`config.mk`:
```
export PLATFORM = ihp-sg13g2
export DESIGN_NAME = sdram_arbiter
export DESIGN_NICKNAME = d
export VERILOG_FILES = /design/src/rtl/sdram_arbiter.sv
export SDC_FILE = /design/constraint.sdc
export NUM_CORES = 1
export LEC_CHECK = 0
export ABC_AREA = 1
export BUFFER_PORTS_ARGS = -buffer_cell sg13g2_buf_4
export CORE_MARGIN = 35
export CORE_UTILIZATION = 25
export CTS_BUF_LIST = sg13g2_buf_16
export CTS_CLUSTER_SIZE = 8
export DETAILED_ROUTE_END_ITERATION = 10
export PLACE_DENSITY = 0.51
export SLEW_MARGIN = 25
export SYNTH_ARGS = -nofsm -noshare
export SYNTH_HDL_FRONTEND = slang
export SYNTH_SLANG_ARGS = --single-unit
```
`constraint.sdc`:
```
create_clock -name clk_clk -period 1.44 [get_ports clk_clk]
set_input_delay 0.432 -clock clk_clk [delete_from_list [all_inputs] [get_ports clk_clk]]
set_output_delay 0.432 -clock clk_clk [all_outputs]
set_load 0.01 [all_outputs]
```
`src/rtl/sdram_arbiter.sv`:
```
// rtl/sdram_arbiter.sv - two-port Avalon-MM arbiter onto one SDRAM master with in-order read return routing
// Optional feature macro: SDRAM_ARB_ROUND_ROBIN_EN (round-robin on contention; default is fixed priority, port 0 first)
module sdram_arbiter #(
  parameter int ADDR_W          = 24,
  parameter int DATA_W          = 32,
  parameter int MAX_OUTSTANDING = 8
) (
  input  logic                  clk_clk,
  input  logic                  reset_reset_n,
  input  logic [ADDR_W-1:0]     p0_address,
  input  logic                  p0_read,
  input  logic                  p0_write,
  input  logic [DATA_W-1:0]     p0_writedata,
  input  logic [DATA_W/8-1:0]   p0_byteenable,
  output logic                  p0_waitrequest,
  output logic [DATA_W-1:0]     p0_readdata,
  output logic                  p0_readdatavalid,
  input  logic [ADDR_W-1:0]     p1_address,
  input  logic                  p1_read,
  input  logic                  p1_write,
  input  logic [DATA_W-1:0]     p1_writedata,
  input  logic [DATA_W/8-1:0]   p1_byteenable,
  output logic                  p1_waitrequest,
  output logic [DATA_W-1:0]     p1_readdata,
  output logic                  p1_readdatavalid,
  output logic [ADDR_W-1:0]     m_address,
  output logic                  m_read,
  output logic                  m_write,
  output logic [DATA_W-1:0]     m_writedata,
  output logic [DATA_W/8-1:0]   m_byteenable,
  input  logic                  m_waitrequest,
  input  logic [DATA_W-1:0]     m_readdata,
  input  logic                  m_readdatavalid,
  output logic                  arb_error
);

  localparam int BE_W  = DATA_W / 8;
  localparam int PTR_W = (MAX_OUTSTANDING > 1) ? $clog2(MAX_OUTSTANDING) : 1;
  localparam int CNT_W = PTR_W + 1;

  typedef enum logic {IDLE = 1'b0, ISSUE = 1'b1} state_t;

  state_t              state_q;
  logic                owner_q;
  logic [ADDR_W-1:0]   m_address_q;
  logic                m_read_q;
  logic                m_write_q;
  logic [DATA_W-1:0]   m_writedata_q;
  logic [BE_W-1:0]     m_byteenable_q;

  // Read-owner tag FIFO: one entry per read accepted by the controller
  logic                tag_q [MAX_OUTSTANDING];
  logic [PTR_W-1:0]    wr_ptr_q;
  logic [PTR_W-1:0]    rd_ptr_q;
  logic [CNT_W-1:0]    count_q;
  logic [CNT_W-1:0]    count_d;
  logic                arb_error_q;

`ifdef SDRAM_ARB_ROUND_ROBIN_EN
  logic                last_q;
`endif

  logic fifo_full;
  logic fifo_empty;
  logic elig0;
  logic elig1;
  logic grant_d;
  logic accept;
  logic push;
  logic pop;
  logic head;

  assign fifo_full  = (count_q == CNT_W'(MAX_OUTSTANDING));
  assign fifo_empty = (count_q == '0);

  // Writes never need a tag slot, so only reads are throttled by a full FIFO
  assign elig0 = p0_write | (p0_read & ~fifo_full);
  assign elig1 = p1_write | (p1_read & ~fifo_full);

  // Acceptance is suppressed during reset so an aborted command is never acknowledged
  assign accept = reset_reset_n & (state_q == ISSUE) & ~m_waitrequest;
  assign push   = accept & m_read_q;
  assign pop    = m_readdatavalid & ~fifo_empty;
  assign head   = tag_q[rd_ptr_q];

  // Winner selection among eligible requesters
  always_comb begin
    grant_d = 1'b0;
    if (elig0 && elig1) begin
`ifdef SDRAM_ARB_ROUND_ROBIN_EN
      grant_d = ~last_q;
`else
      grant_d = 1'b0;
`endif
    end else if (elig1) begin
      grant_d = 1'b1;
    end
  end

  // Tag count next state: simultaneous push and pop cancel out
  always_comb begin
    count_d = count_q;
    case ({push, pop})
      2'b10:   count_d = count_q + CNT_W'(1);
      2'b01:   count_d = count_q - CNT_W'(1);
      default: count_d = count_q;
    endcase
  end

  // Command FSM: capture the winner in IDLE, hold it on m_* until the controller accepts
  always_ff @(posedge clk_clk) begin
    if (!reset_reset_n) begin
      state_q        <= IDLE;
      owner_q        <= 1'b0;
      m_address_q    <= '0;
      m_read_q       <= 1'b0;
      m_write_q      <= 1'b0;
      m_writedata_q  <= '0;
      m_byteenable_q <= '0;
    end else begin
      case (state_q)
        IDLE: begin
          if (elig0 || elig1) begin
            owner_q        <= grant_d;
            m_address_q    <= grant_d ? p1_address    : p0_address;
            m_read_q       <= grant_d ? p1_read       : p0_read;
            m_write_q      <= grant_d ? p1_write      : p0_write;
            m_writedata_q  <= grant_d ? p1_writedata  : p0_writedata;
            m_byteenable_q <= grant_d ? p1_byteenable : p0_byteenable;
            state_q        <= ISSUE;
          end
        end
        ISSUE: begin
          if (!m_waitrequest) begin
            m_read_q  <= 1'b0;
            m_write_q <= 1'b0;
            state_q   <= IDLE;
          end
        end
        default: state_q <= IDLE;
      endcase
    end
  end

  // Tag FIFO pointers and storage; reset discards all outstanding tags
  always_ff @(posedge clk_clk) begin
    if (!reset_reset_n) begin
      wr_ptr_q <= '0;
      rd_ptr_q <= '0;
      count_q  <= '0;
    end else begin
      if (push) begin
        tag_q[wr_ptr_q] <= owner_q;
        wr_ptr_q        <= wr_ptr_q + PTR_W'(1);
      end
      if (pop) begin
        rd_ptr_q <= rd_ptr_q + PTR_W'(1);
      end
      count_q <= count_d;
    end
  end

  // Sticky error: a read return arrived with no read outstanding
  always_ff @(posedge clk_clk) begin
    if (!reset_reset_n) begin
      arb_error_q <= 1'b0;
    end else if (m_readdatavalid && fifo_empty) begin
      arb_error_q <= 1'b1;
    end
  end

`ifdef SDRAM_ARB_ROUND_ROBIN_EN
  // Last-grant pointer, starts at port 1 so port 0 wins the first contention
  always_ff @(posedge clk_clk) begin
    if (!reset_reset_n) begin
      last_q <= 1'b1;
    end else if (accept) begin
      last_q <= owner_q;
    end
  end
`endif

  assign m_address    = m_address_q;
  assign m_read       = m_read_q;
  assign m_write      = m_write_q;
  assign m_writedata  = m_writedata_q;
  assign m_byteenable = m_byteenable_q;

  assign p0_waitrequest = ~(accept & ~owner_q);
  assign p1_waitrequest = ~(accept &  owner_q);

  assign p0_readdata      = m_readdata;
  assign p1_readdata      = m_readdata;
  assign p0_readdatavalid = reset_reset_n & pop & ~head;
  assign p1_readdatavalid = reset_reset_n & pop &  head;

  assign arb_error = arb_error_q;

endmodule

```
==> impl_metrics.json, run 1 <==
{
  "outcome": "complete, but fails checks",
  "violations": "fanout limit, setup timing",
  "grt_pass1_vias": 4909,
  "io_pins": 291,
  "crit_path_max_fanout": 2,
  "critPathSlowestCell": "dfrbpq_2",
  "cts_root_buf": "buf_16",
  "drtIter0Drc": 147,
  "crit_type": "flip-flop to primary output",
  "cts_max_level": 4,
  "power_mw": 7.89,
  "setup_violations": 1,
  "ys.warnings.count": 1,
  "wl_per_cell_um": 31.3,
  "setup.worst_path.end_class": "primary output",
  "ir_worst_vdd_v": 0.00557,
  "n_antenna_cell": 0,
  "hold_start": "rd_ptr_q[2]",
  "crit_buf_inv": 3,
  "drc_errors": 0,
  "worstHoldPathCells": 1,
  "p_leak_nw": 1330,
  "hold_path.class": "flip-flop to flip-flop",
  "max_cap_violations": 0,
  "viasPerCell": 5.13,
  "die_y_um": 253,
  "fin_ws_ns": -0.00241,
  "ys_types": 22,
  "track_usage_pct": 5.52,
  "antenna_left": 0,
  "grt-ovfl-total": 0,
  "worst_pin_slew_ns": 0.217,
  "cts_tree": "built",
  "synth_area_sq_um": 8400,
  "grt_pass1_wl_mm": 38.4,
  "ys_seq_area_share_pct": 50.1,
  "ctsHoldBuffers": 0,
  "power_density_nw_per_um2": 621,
  "fin_nets": 1009,
  "fin_crit_ns": 1.44,
  "hold_viol": 0,
  "finalCritPeriodShare_pct": 100,
  "cpLargestDelayFamily": "buffers and inverters",
  "drv_fanout": 1,
  "fillers": 2107,
  "final_area_sq_um": 12700,
  "r2r_start": "count_q[0]",
  "n_tap_cell": 0,
  "max-clock-path-buffers": 2,
  "dr.pass1.iters": 4,
  "antenna_found_initial": 0,
  "vias": 4399,
  "clock.fmax_mhz": 693,
  "clk_pin_slew_worst_paths_ns": 0.02,
  "clkSinkCount": 86,
  "r2r-end": "m_writedata[21]",
  "drv_slew": 0,
  "arrival_ns": 1.01,
  "cp_cell_sequence": "buf_2 -> nor2_1 -> o21ai_1 -> o21ai_1 -> buf_1 -> nor3_2 -> buf_4",
  "reg2reg_depth": 13,
  "syn_avg_cell_area_sq_um": 14.9,
  "ys_seq_elements": 86,
  "grt_max_degree": 17,
  "rows": 47,
  "cp_common_cell": "o21ai_1",
  "max_stage_delay_ns": 0.20,
  "core-area_sq_um": 32500,
  "numCtsBuffers": 17,
  "die_area_sq_um": 64200,
  "final_layout_size_suffix_gt1_share_pct": 32.3,
  "clkLatencyLatePin_ns": 0.22,
  "port_buffers": 194,
  "relSlewSlack_pct": 91.3,
  "syn2layout_area_growth_pct": 51.3,
  "startpoint_type": "flip-flop",
  "wirelength_mm": 26.8,
  "synthCells": 564,
  "dieWidth_um": 253,
  "required_ns": 1.01,
  "rsz0062_at_grt": "true",
  "rrSetupSlack_ns": 0.16,
  "place_area_sq_um": 11700,
  "gp_congestion": 0.570,
  "dpl.hpwl_mm": 22.9,
  "fin_worst_skew_ns": 0.0108,
  "worst-path-stages": 7,
  "start_util_pct": 25.9
}
==> metal layers <==
| metal | global-route usage, % | wire length, um | vias up |
|---|---|---|---|
| Metal1 | - | - | 2401 |
| Metal3 | 9.43 | 12400 | 24 |
| Metal2 | 13.0 | 14300 | 1974 |
| Metal4 | 0.0329 | 126 | 0 |
| Metal5 | 0 | 0 | - |
==> cell type report <==
| cell class | count | area, sq um | area share [%] |
|---|---|---|---|
| tie | 86 | 624 | 4.91 |
| clock buffer | 17 | 771 | 6.06 |
| timing repair buffer | 279 | 3790 | 29.8 |
| sequential | 86 | 4220 | 33.2 |
| clock inverter | 10 | 54.4 | 0.428 |
| multi-input combinational | 354 | 3090 | 24.3 |
| inverter | 25 | 167 | 1.31 |
==> worst max path at each step <==
stage / startpoint / to / slack, ns
CTS: flip-flop / p0_readdatavalid / -0.07
global route: flip-flop / p1_readdatavalid / -0.14
finish: flip-flop / p1_readdatavalid / -0.002
global placement: p0_read / m_address[9] / -0.02
floorplan: reset_reset_n / p1_readdatavalid / 0.04
detailed placement: p0_read / m_address[5] / -0.03
==> power breakdown <==
part,internal [mW],switching [mW]
sequential,3.65,0.124
combinational,0.812,0.780
clock,1.72,0.802
==> cells in the final DEF (no fill, tap or decap), drive strengths merged <==
cell and count:
dfrbpq 86, nand4 2, o21ai 80, nor2 13, nand3 16, buf 296
inv 35, nor3 6, tiehi 86, and3 1, nand2 93, nand3b 1
a21oi 132, nand2b 8, nor2b 2
==> cells in the mapped netlist (all sizes together) <==
cell | n | area, sq um
a21oi | 132 | 1200
and3 | 1 | 12.7
buf | 98 | 992
dfrbpq | 86 | 4210
inv | 25 | 158
nand2 | 93 | 675
nand2b | 8 | 72.6
nand3 | 16 | 145
nand3b | 1 | 12.7
nand4 | 2 | 21.8
nor2 | 13 | 98.0
nor2b | 2 | 18.1
nor3 | 6 | 54.4
o21ai | 80 | 726
tiehi | 1 | 7.26
==> per-stage QoR <==
stage	hold WS, ns	utilization, %	std cells	setup slack [ns]	setup TNS, ns
floorplan	0.257	-	649	0.0412	0
global placement	0.277	36.0	823	-0.0197	-0.0836
detailed placement	0.278	36.0	823	-0.0282	-0.272
CTS	0.285	38.6	851	-0.0661	-0.105
global route	0.299	39.1	857	-0.142	-0.261
finish	0.282	39.1	857	-0.00241	-0.00241
==> kinds of logic (layout without fill, tap and decap cells) <==
group,count (synthesis),count (layout),synth area share (%)
compound gates,212,212,22.9
simple gates,142,142,13.2
buf+inv,123,331,13.7
flops,86,86,50.1
other cells,1,86,0.0864
==> flip-flops by register name (all words and copies together) (netlist names), named ones only <==
| name | cells |
|---|---|
| arb_error | 1 |
| state_q | 1 |
| m_read | 1 |
| m_write | 1 |
| owner_q | 1 |
| m_address | 24 |
| m_writedata | 32 |
| count_q | 4 |
| tag_q | 8 |
| m_byteenable | 4 |
| wr_ptr_q | 3 |
| rd_ptr_q | 3 |
==> timing repair <==
action / CTS / global route
resized for setup: 7 / 29
pin swaps: 5 / 12
setup buffers: 1 / 6
setup endpoints to repair: 20 / 65
(Power assumes the default switching activity.)
==> run 2, diff against run 1 <==
- CELL_PAD_IN_SITES_DETAIL_PLACEMENT: not set -> 0
- CELL_PAD_IN_SITES_GLOBAL_PLACEMENT: not set -> 1
- PLACE_DENSITY: 0.51 -> 0.65
==> run 2 against run 1 <==
- global-route usage fell by 0.16 points
- worst setup slack got worse by 0.021 ns
- clock skew fell by 0.0079 ns
- clock-buffer cell count did not move
- design area fell by 0.78%
- routed wire length fell by 2.3%
- highest routed layer unchanged
- the run still ends with fanout limit, setup timing unresolved
- sequential power barely moved
- first-iteration DRC count rose by 18%
- combinational power barely moved
- worst hold slack improved by 0.0059 ns
- die area did not move
==> impl_metrics.json, run 2 (synthesized netlist as in run 1, its figures left out) <==
{
  "vias": 4284,
  "start_util_pct": 25.9,
  "setup_violations": 2,
  "p_leak_nw": 1330,
  "final_layout_size_suffix_gt1_share_pct": 31.0,
  "hold_viol": 0,
  "required_ns": 1.01,
  "setup.worst_path.end_class": "primary output",
  "grt_max_degree": 17,
  "relSlewSlack_pct": 92.2,
  "antenna_left": 0,
  "cts_max_level": 4,
  "max-clock-path-buffers": 2,
  "die_area_sq_um": 64200,
  "cts_tree": "built",
  "fin_ws_ns": -0.0237,
  "grt-ovfl-total": 0,
  "cts_root_buf": "buf_16",
  "hold-worst-slack_ns": 0.288,
  "largest_reg_flops": 32,
  "die_y_um": 253,
  "dr.pass1.iters": 4,
  "startpoint_type": "flip-flop",
  "reg2reg_depth": 12,
  "max_stage_delay_ns": 0.20,
  "wirelength_mm": 26.2,
  "finalCritPeriodShare_pct": 102,
  "max_cap_violations": 0,
  "fin_nets": 1000,
  "fillers": 2096,
  "gp_congestion": 0.571,
  "crit_type": "flip-flop to primary output",
  "most-common-layout-cells": "buf_4, a21oi_1, nand2_1",
  "clk_pin_slew_worst_paths_ns": 0.02,
  "n_tap_cell": 0,
  "worstHoldPathCells": 2,
  "dieWidth_um": 253,
  "drc_errors": 0,
  "drv_slew": 0,
  "core-area_sq_um": 32500,
  "grt_pass1_vias": 4837,
  "track_usage_pct": 5.36,
  "finalSetupTns_ns": -0.0403,
  "grt_pass1_wl_mm": 37.2,
  "metal2_length_mm": 14.2,
  "worst_pin_slew_ns": 0.195,
  "wl_metal3_mm": 11.4,
  "outcome": "complete, but fails checks",
  "arrival_ns": 1.03,
  "wl_per_cell_um": 30.9,
  "drv_fanout": 1,
  "n_antenna_cell": 0,
  "fin_worst_skew_ns": 0.00285,
  "drtIter0Drc": 173,
  "antenna_found_initial": 0,
  "rows": 47,
  "final_common_cell": "buf_4",
  "syn2layout_area_growth_pct": 50.1,
  "clock.fmax_mhz": 683,
  "critPathSlowestCell": "dfrbpq_2",
  "viasPerCell": 5.05,
  "crit_path_max_fanout": 6,
  "ir_worst_vdd_v": 0.0121,
  "port_buffers": 194,
  "cp_common_cell": "o21ai_1",
  "hold_path.class": "flip-flop to flip-flop",
  "fin_crit_ns": 1.46,
  "violations": "fanout limit, setup timing",
  "cp_cell_sequence": "inv_4 -> buf_1 -> o21ai_1 -> nand3_1 -> o21ai_1 -> and3_1 -> buf_4",
  "dpl.hpwl_mm": 22.5,
  "io_pins": 291,
  "ctsHoldBuffers": 0,
  "numCtsBuffers": 17,
  "power_density_nw_per_um2": 621,
  "dr_wl_metal4_um": 567,
  "rsz0062_at_grt": "true",
  "clkSinkCount": 86,
  "clkLatencyLatePin_ns": 0.21
}
## run 2: power breakdown
group	internal (mW)	total [mW]	switching, mW
sequential	3.65	3.77	0.122
combinational	0.796	1.57	0.769
clock	1.72	2.50	0.775
## run 2: per-layer routing
layer / up-vias / part of all wire [%] / track usage (%)
Metal1: 2387 / - / -
Metal2: 1848 / 54 / 12.9
Metal3: 49 / 43 / 8.79
Metal4: 0 / 2.2 / 0.178
Metal5: - / 0 / 0
## run 2: final cells by class
cell class	instances	area [sq um]	area share (%)
Clock buffer	17	771	6.11
Sequential cell	86	4220	33.4
Clock inverter	10	54.4	0.431
Timing Repair Buffer	270	3710	29.4
Inverter	25	169	1.34
Tie cell	86	624	4.95
Multi-Input combinational cell	354	3070	24.3
## run 2: final timing paths
kind	startpoint	end	slack, ns
setup reg to reg	count_q[0]	m_address[8]	0.14
hold reg to reg	tag_q[0]	tag_q[0]	0.29
hold / removal	tag_q[0]	tag_q[0]	0.29
setup / recovery	flip-flop	p0_readdatavalid	-0.02
## run 2: timing repair
item / in CTS / in global routing
setup endpoints to repair: 10 / 59
setup buffers: 3 / 2
pin swaps: 4 / 7
resized for setup: 8 / 13
## run 2: worst max-delay path, delay by kind of cell (launching register included)
| kind | cells | cell delay, ns |
|---|---|---|
| AO/OA/AOI/OAI | 2 | 0.18 |
| flip-flops | 1 | 0.20 |
| AND/OR/NAND/NOR | 2 | 0.24 |
| buffers and inverters | 3 | 0.21 |
## run 2: through the flow
step | utilization, % | cells | power (mW) | instance area (sq um) | worst slack [ns]
3_5_place_dp | 36.0 | 817 | 5.35 | 11700 | -0.313
5_1_grt | 38.8 | 848 | 8.20 | 12600 | -0.131
4_1_cts | 38.6 | 846 | 7.91 | 12600 | -0.0831
6_report | 38.8 | 848 | 7.84 | 12600 | -0.0237
2_1_floorplan | - | 649 | 4.58 | 9020 | 0.0412
3_3_place_gp | 35.9 | 815 | 5.35 | 11700 | 0.0157
==> run 3, diff against run 2 <==
==> constraint.sdc (replaced) <==
create_clock -name clk_clk -period 1.44 [get_ports clk_clk]
set_input_delay 0.144 -clock clk_clk [delete_from_list [all_inputs] [get_ports clk_clk]]
set_output_delay 0.144 -clock clk_clk [all_outputs]
set_load 0.01 [all_outputs]
==> run 3 against run 2 <==
- the run ends with fanout limit unresolved
- die area unchanged
- via count is essentially flat
- critical endpoint is now m_address[7]
- routed wire length increased by 0.28%
- total power decreased by 1.3%
- worst hold slack got worse by 0.19 ns
- sequential cell count is the same
- register-to-register slack is essentially flat
- first-iteration DRC count down 29%
- clock-buffer cell count unchanged
- critical path type is now flip-flop to flip-flop
- largest cell class unchanged
==> impl_metrics.json, run 3 (synthesized netlist as in run 1, its figures left out) <==
{
  "outcome": "complete, but fails checks",
  "violations": "fanout limit",
  "grt_pass1_vias": 4843,
  "holdPathEnd": "m_writedata[31]",
  "arrival_ns": 1.39,
  "relSlewSlack_pct": 91.8,
  "rows": 47,
  "wl_per_cell_um": 31.3,
  "worst_pin_slew_ns": 0.206,
  "drtIter0Drc": 122,
  "cpLargestDelayFamily": "simple AND/OR/NAND/NOR gates",
  "dp_slack_ns": -0.00238,
  "rrSetupSlack_ns": 0.15,
  "finalSetupTns_ns": 0,
  "finalCritPeriodShare_pct": 89.7,
  "ctsHoldBuffers": 0,
  "wirelength_mm": 26.3,
  "p_leak_nw": 1340,
  "dr.pass1.iters": 4,
  "track_usage_pct": 5.38,
  "final_common_cell": "buf_4",
  "gp_congestion": 0.570,
  "antenna_found_initial": 0,
  "r2r-end": "m_address[7]",
  "clock.fmax_mhz": 774,
  "cts_max_level": 4,
  "power_density_nw_per_um2": 632,
  "fin_crit_ns": 1.29,
  "final_layout_size_suffix_gt1_share_pct": 29.0,
  "dr_wl_metal4_um": 174,
  "fin_nets": 990,
  "r2r_start": "count_q[1]",
  "max-clock-path-buffers": 2,
  "syn2layout_area_growth_pct": 45.6,
  "fin_worst_skew_ns": 0.00794,
  "hold_start": "p1_writedata[31]",
  "grt-ovfl-total": 0,
  "grt_max_degree": 17,
  "power_mw": 7.74,
  "critPathSlowestCell": "dfrbpq_1",
  "hold_path.class": "input pin to flip-flop",
  "largest_reg_flops": 32,
  "rsz0062_at_grt": "false",
  "clkLatencyLatePin_ns": 0.22,
  "antenna_left": 0,
  "ir_worst_vdd_v": 0.00849,
  "drc_errors": 0,
  "most-common-layout-cells": "buf_4, a21oi_1, nand2_1",
  "crit_buf_inv": 2,
  "dpl.hpwl_mm": 22.3,
  "io_pins": 291,
  "viasPerCell": 5.11,
  "clkSinkCount": 86,
  "cts_root_buf": "buf_16",
  "core-area_sq_um": 32500,
  "fillers": 2140,
  "setup_violations": 0,
  "die_y_um": 253,
  "start_util_pct": 25.9,
  "required_ns": 1.54,
  "cp-startpoint": "count_q[1]",
  "max_cap_violations": 0,
  "metal2_length_mm": 14.4,
  "startpoint_type": "flip-flop",
  "n_antenna_cell": 0,
  "dp_cells": 810,
  "wl_metal3_mm": 11.7,
  "fin_ws_ns": 0.148,
  "reg2reg_depth": 10,
  "die_area_sq_um": 64200,
  "crit_type": "flip-flop to flip-flop",
  "drv_fanout": 1,
  "n_tap_cell": 0,
  "cts_tree": "built",
  "vias": 4280,
  "numCtsBuffers": 17,
  "fin_cells": 838,
  "setup.worst_path.end_class": "flip-flop",
  "crit_path_max_fanout": 7,
  "max_stage_delay_ns": 0.17,
  "hold_viol": 0,
  "port_buffers": 194,
  "dieWidth_um": 253,
  "final_area_sq_um": 12200,
  "worstHoldPathCells": 3,
  "clk_pin_slew_worst_paths_ns": 0.02,
  "cp_cell_sequence": "nor2_1 -> nand3_1 -> nand2_1 -> nand2_1 -> nor2_1 -> nor2_2 -> buf_1 -> buf_2 -> o21ai_1 -> a21oi_1",
  "grt_pass1_wl_mm": 37.5,
  "drv_slew": 0,
  "place_area_sq_um": 11400
}
==> run 3: worst max path at each step <==
stage	slack [ns]	to	cells after the start
floorplan	0.39	owner_q	11
global placement	0.07	m_address[22]	10
detailed placement	-0.002	m_address[8]	10
CTS	0.07	m_writedata[19]	10
global route	0.0001	m_address[8]	10
finish	0.15	m_address[7]	10
==> run 3: power breakdown <==
group	internal [mW]	switching (mW)	total, mW
Sequential	3.65	0.115	3.76
Combinational	0.696	0.751	1.45
Clock	1.72	0.803	2.53
==> run 3: timing repair <==
action                                  4_1_cts  5_1_grt
pin swaps                                     0        1
endpoints found under the setup margin        5       27
setup buffers                                 0        1
gates resized for setup                       1        8
endpoints found under the hold margin         0        0
==> run 3: cell type report <==
| class | count | area (sq um) | area share (%) |
|---|---|---|---|
| clock buffer | 17 | 771 | 6.30 |
| clock inverter | 10 | 54.4 | 0.445 |
| inverter | 25 | 158 | 1.29 |
| multi-input combinational | 354 | 3040 | 24.8 |
| sequential | 86 | 4210 | 34.4 |
| tie | 86 | 624 | 5.10 |
| timing repair buffer | 260 | 3380 | 27.6 |
==> run 3: worst reg2reg max path: cells and delay by family (launching register included) <==
kind | cells | stage delay [ns]
AO/OA/AOI/OAI | 2 | 0.17
buffers and inverters | 2 | 0.29
flip-flops | 1 | 0.17
AND/OR/NAND/NOR | 6 | 0.55
==> run 3: metal layers <==
metal / track usage (%) / part of all wire [%] / up-vias
Metal4: 0.0395 / 0.66 / 0
Metal3: 9.00 / 45 / 30
Metal2: 12.8 / 55 / 1887
Metal1: - / - / 2363
Metal5: 0 / 0 / -
==> run 3: per-stage QoR <==
step,hold WS [ns],util [%]
2_1_floorplan,0.254,-
3_3_place_gp,0.273,35.0
3_5_place_dp,0.277,35.0
4_1_cts,0.0581,37.5
5_1_grt,0.0640,37.7
6_report,0.0987,37.7
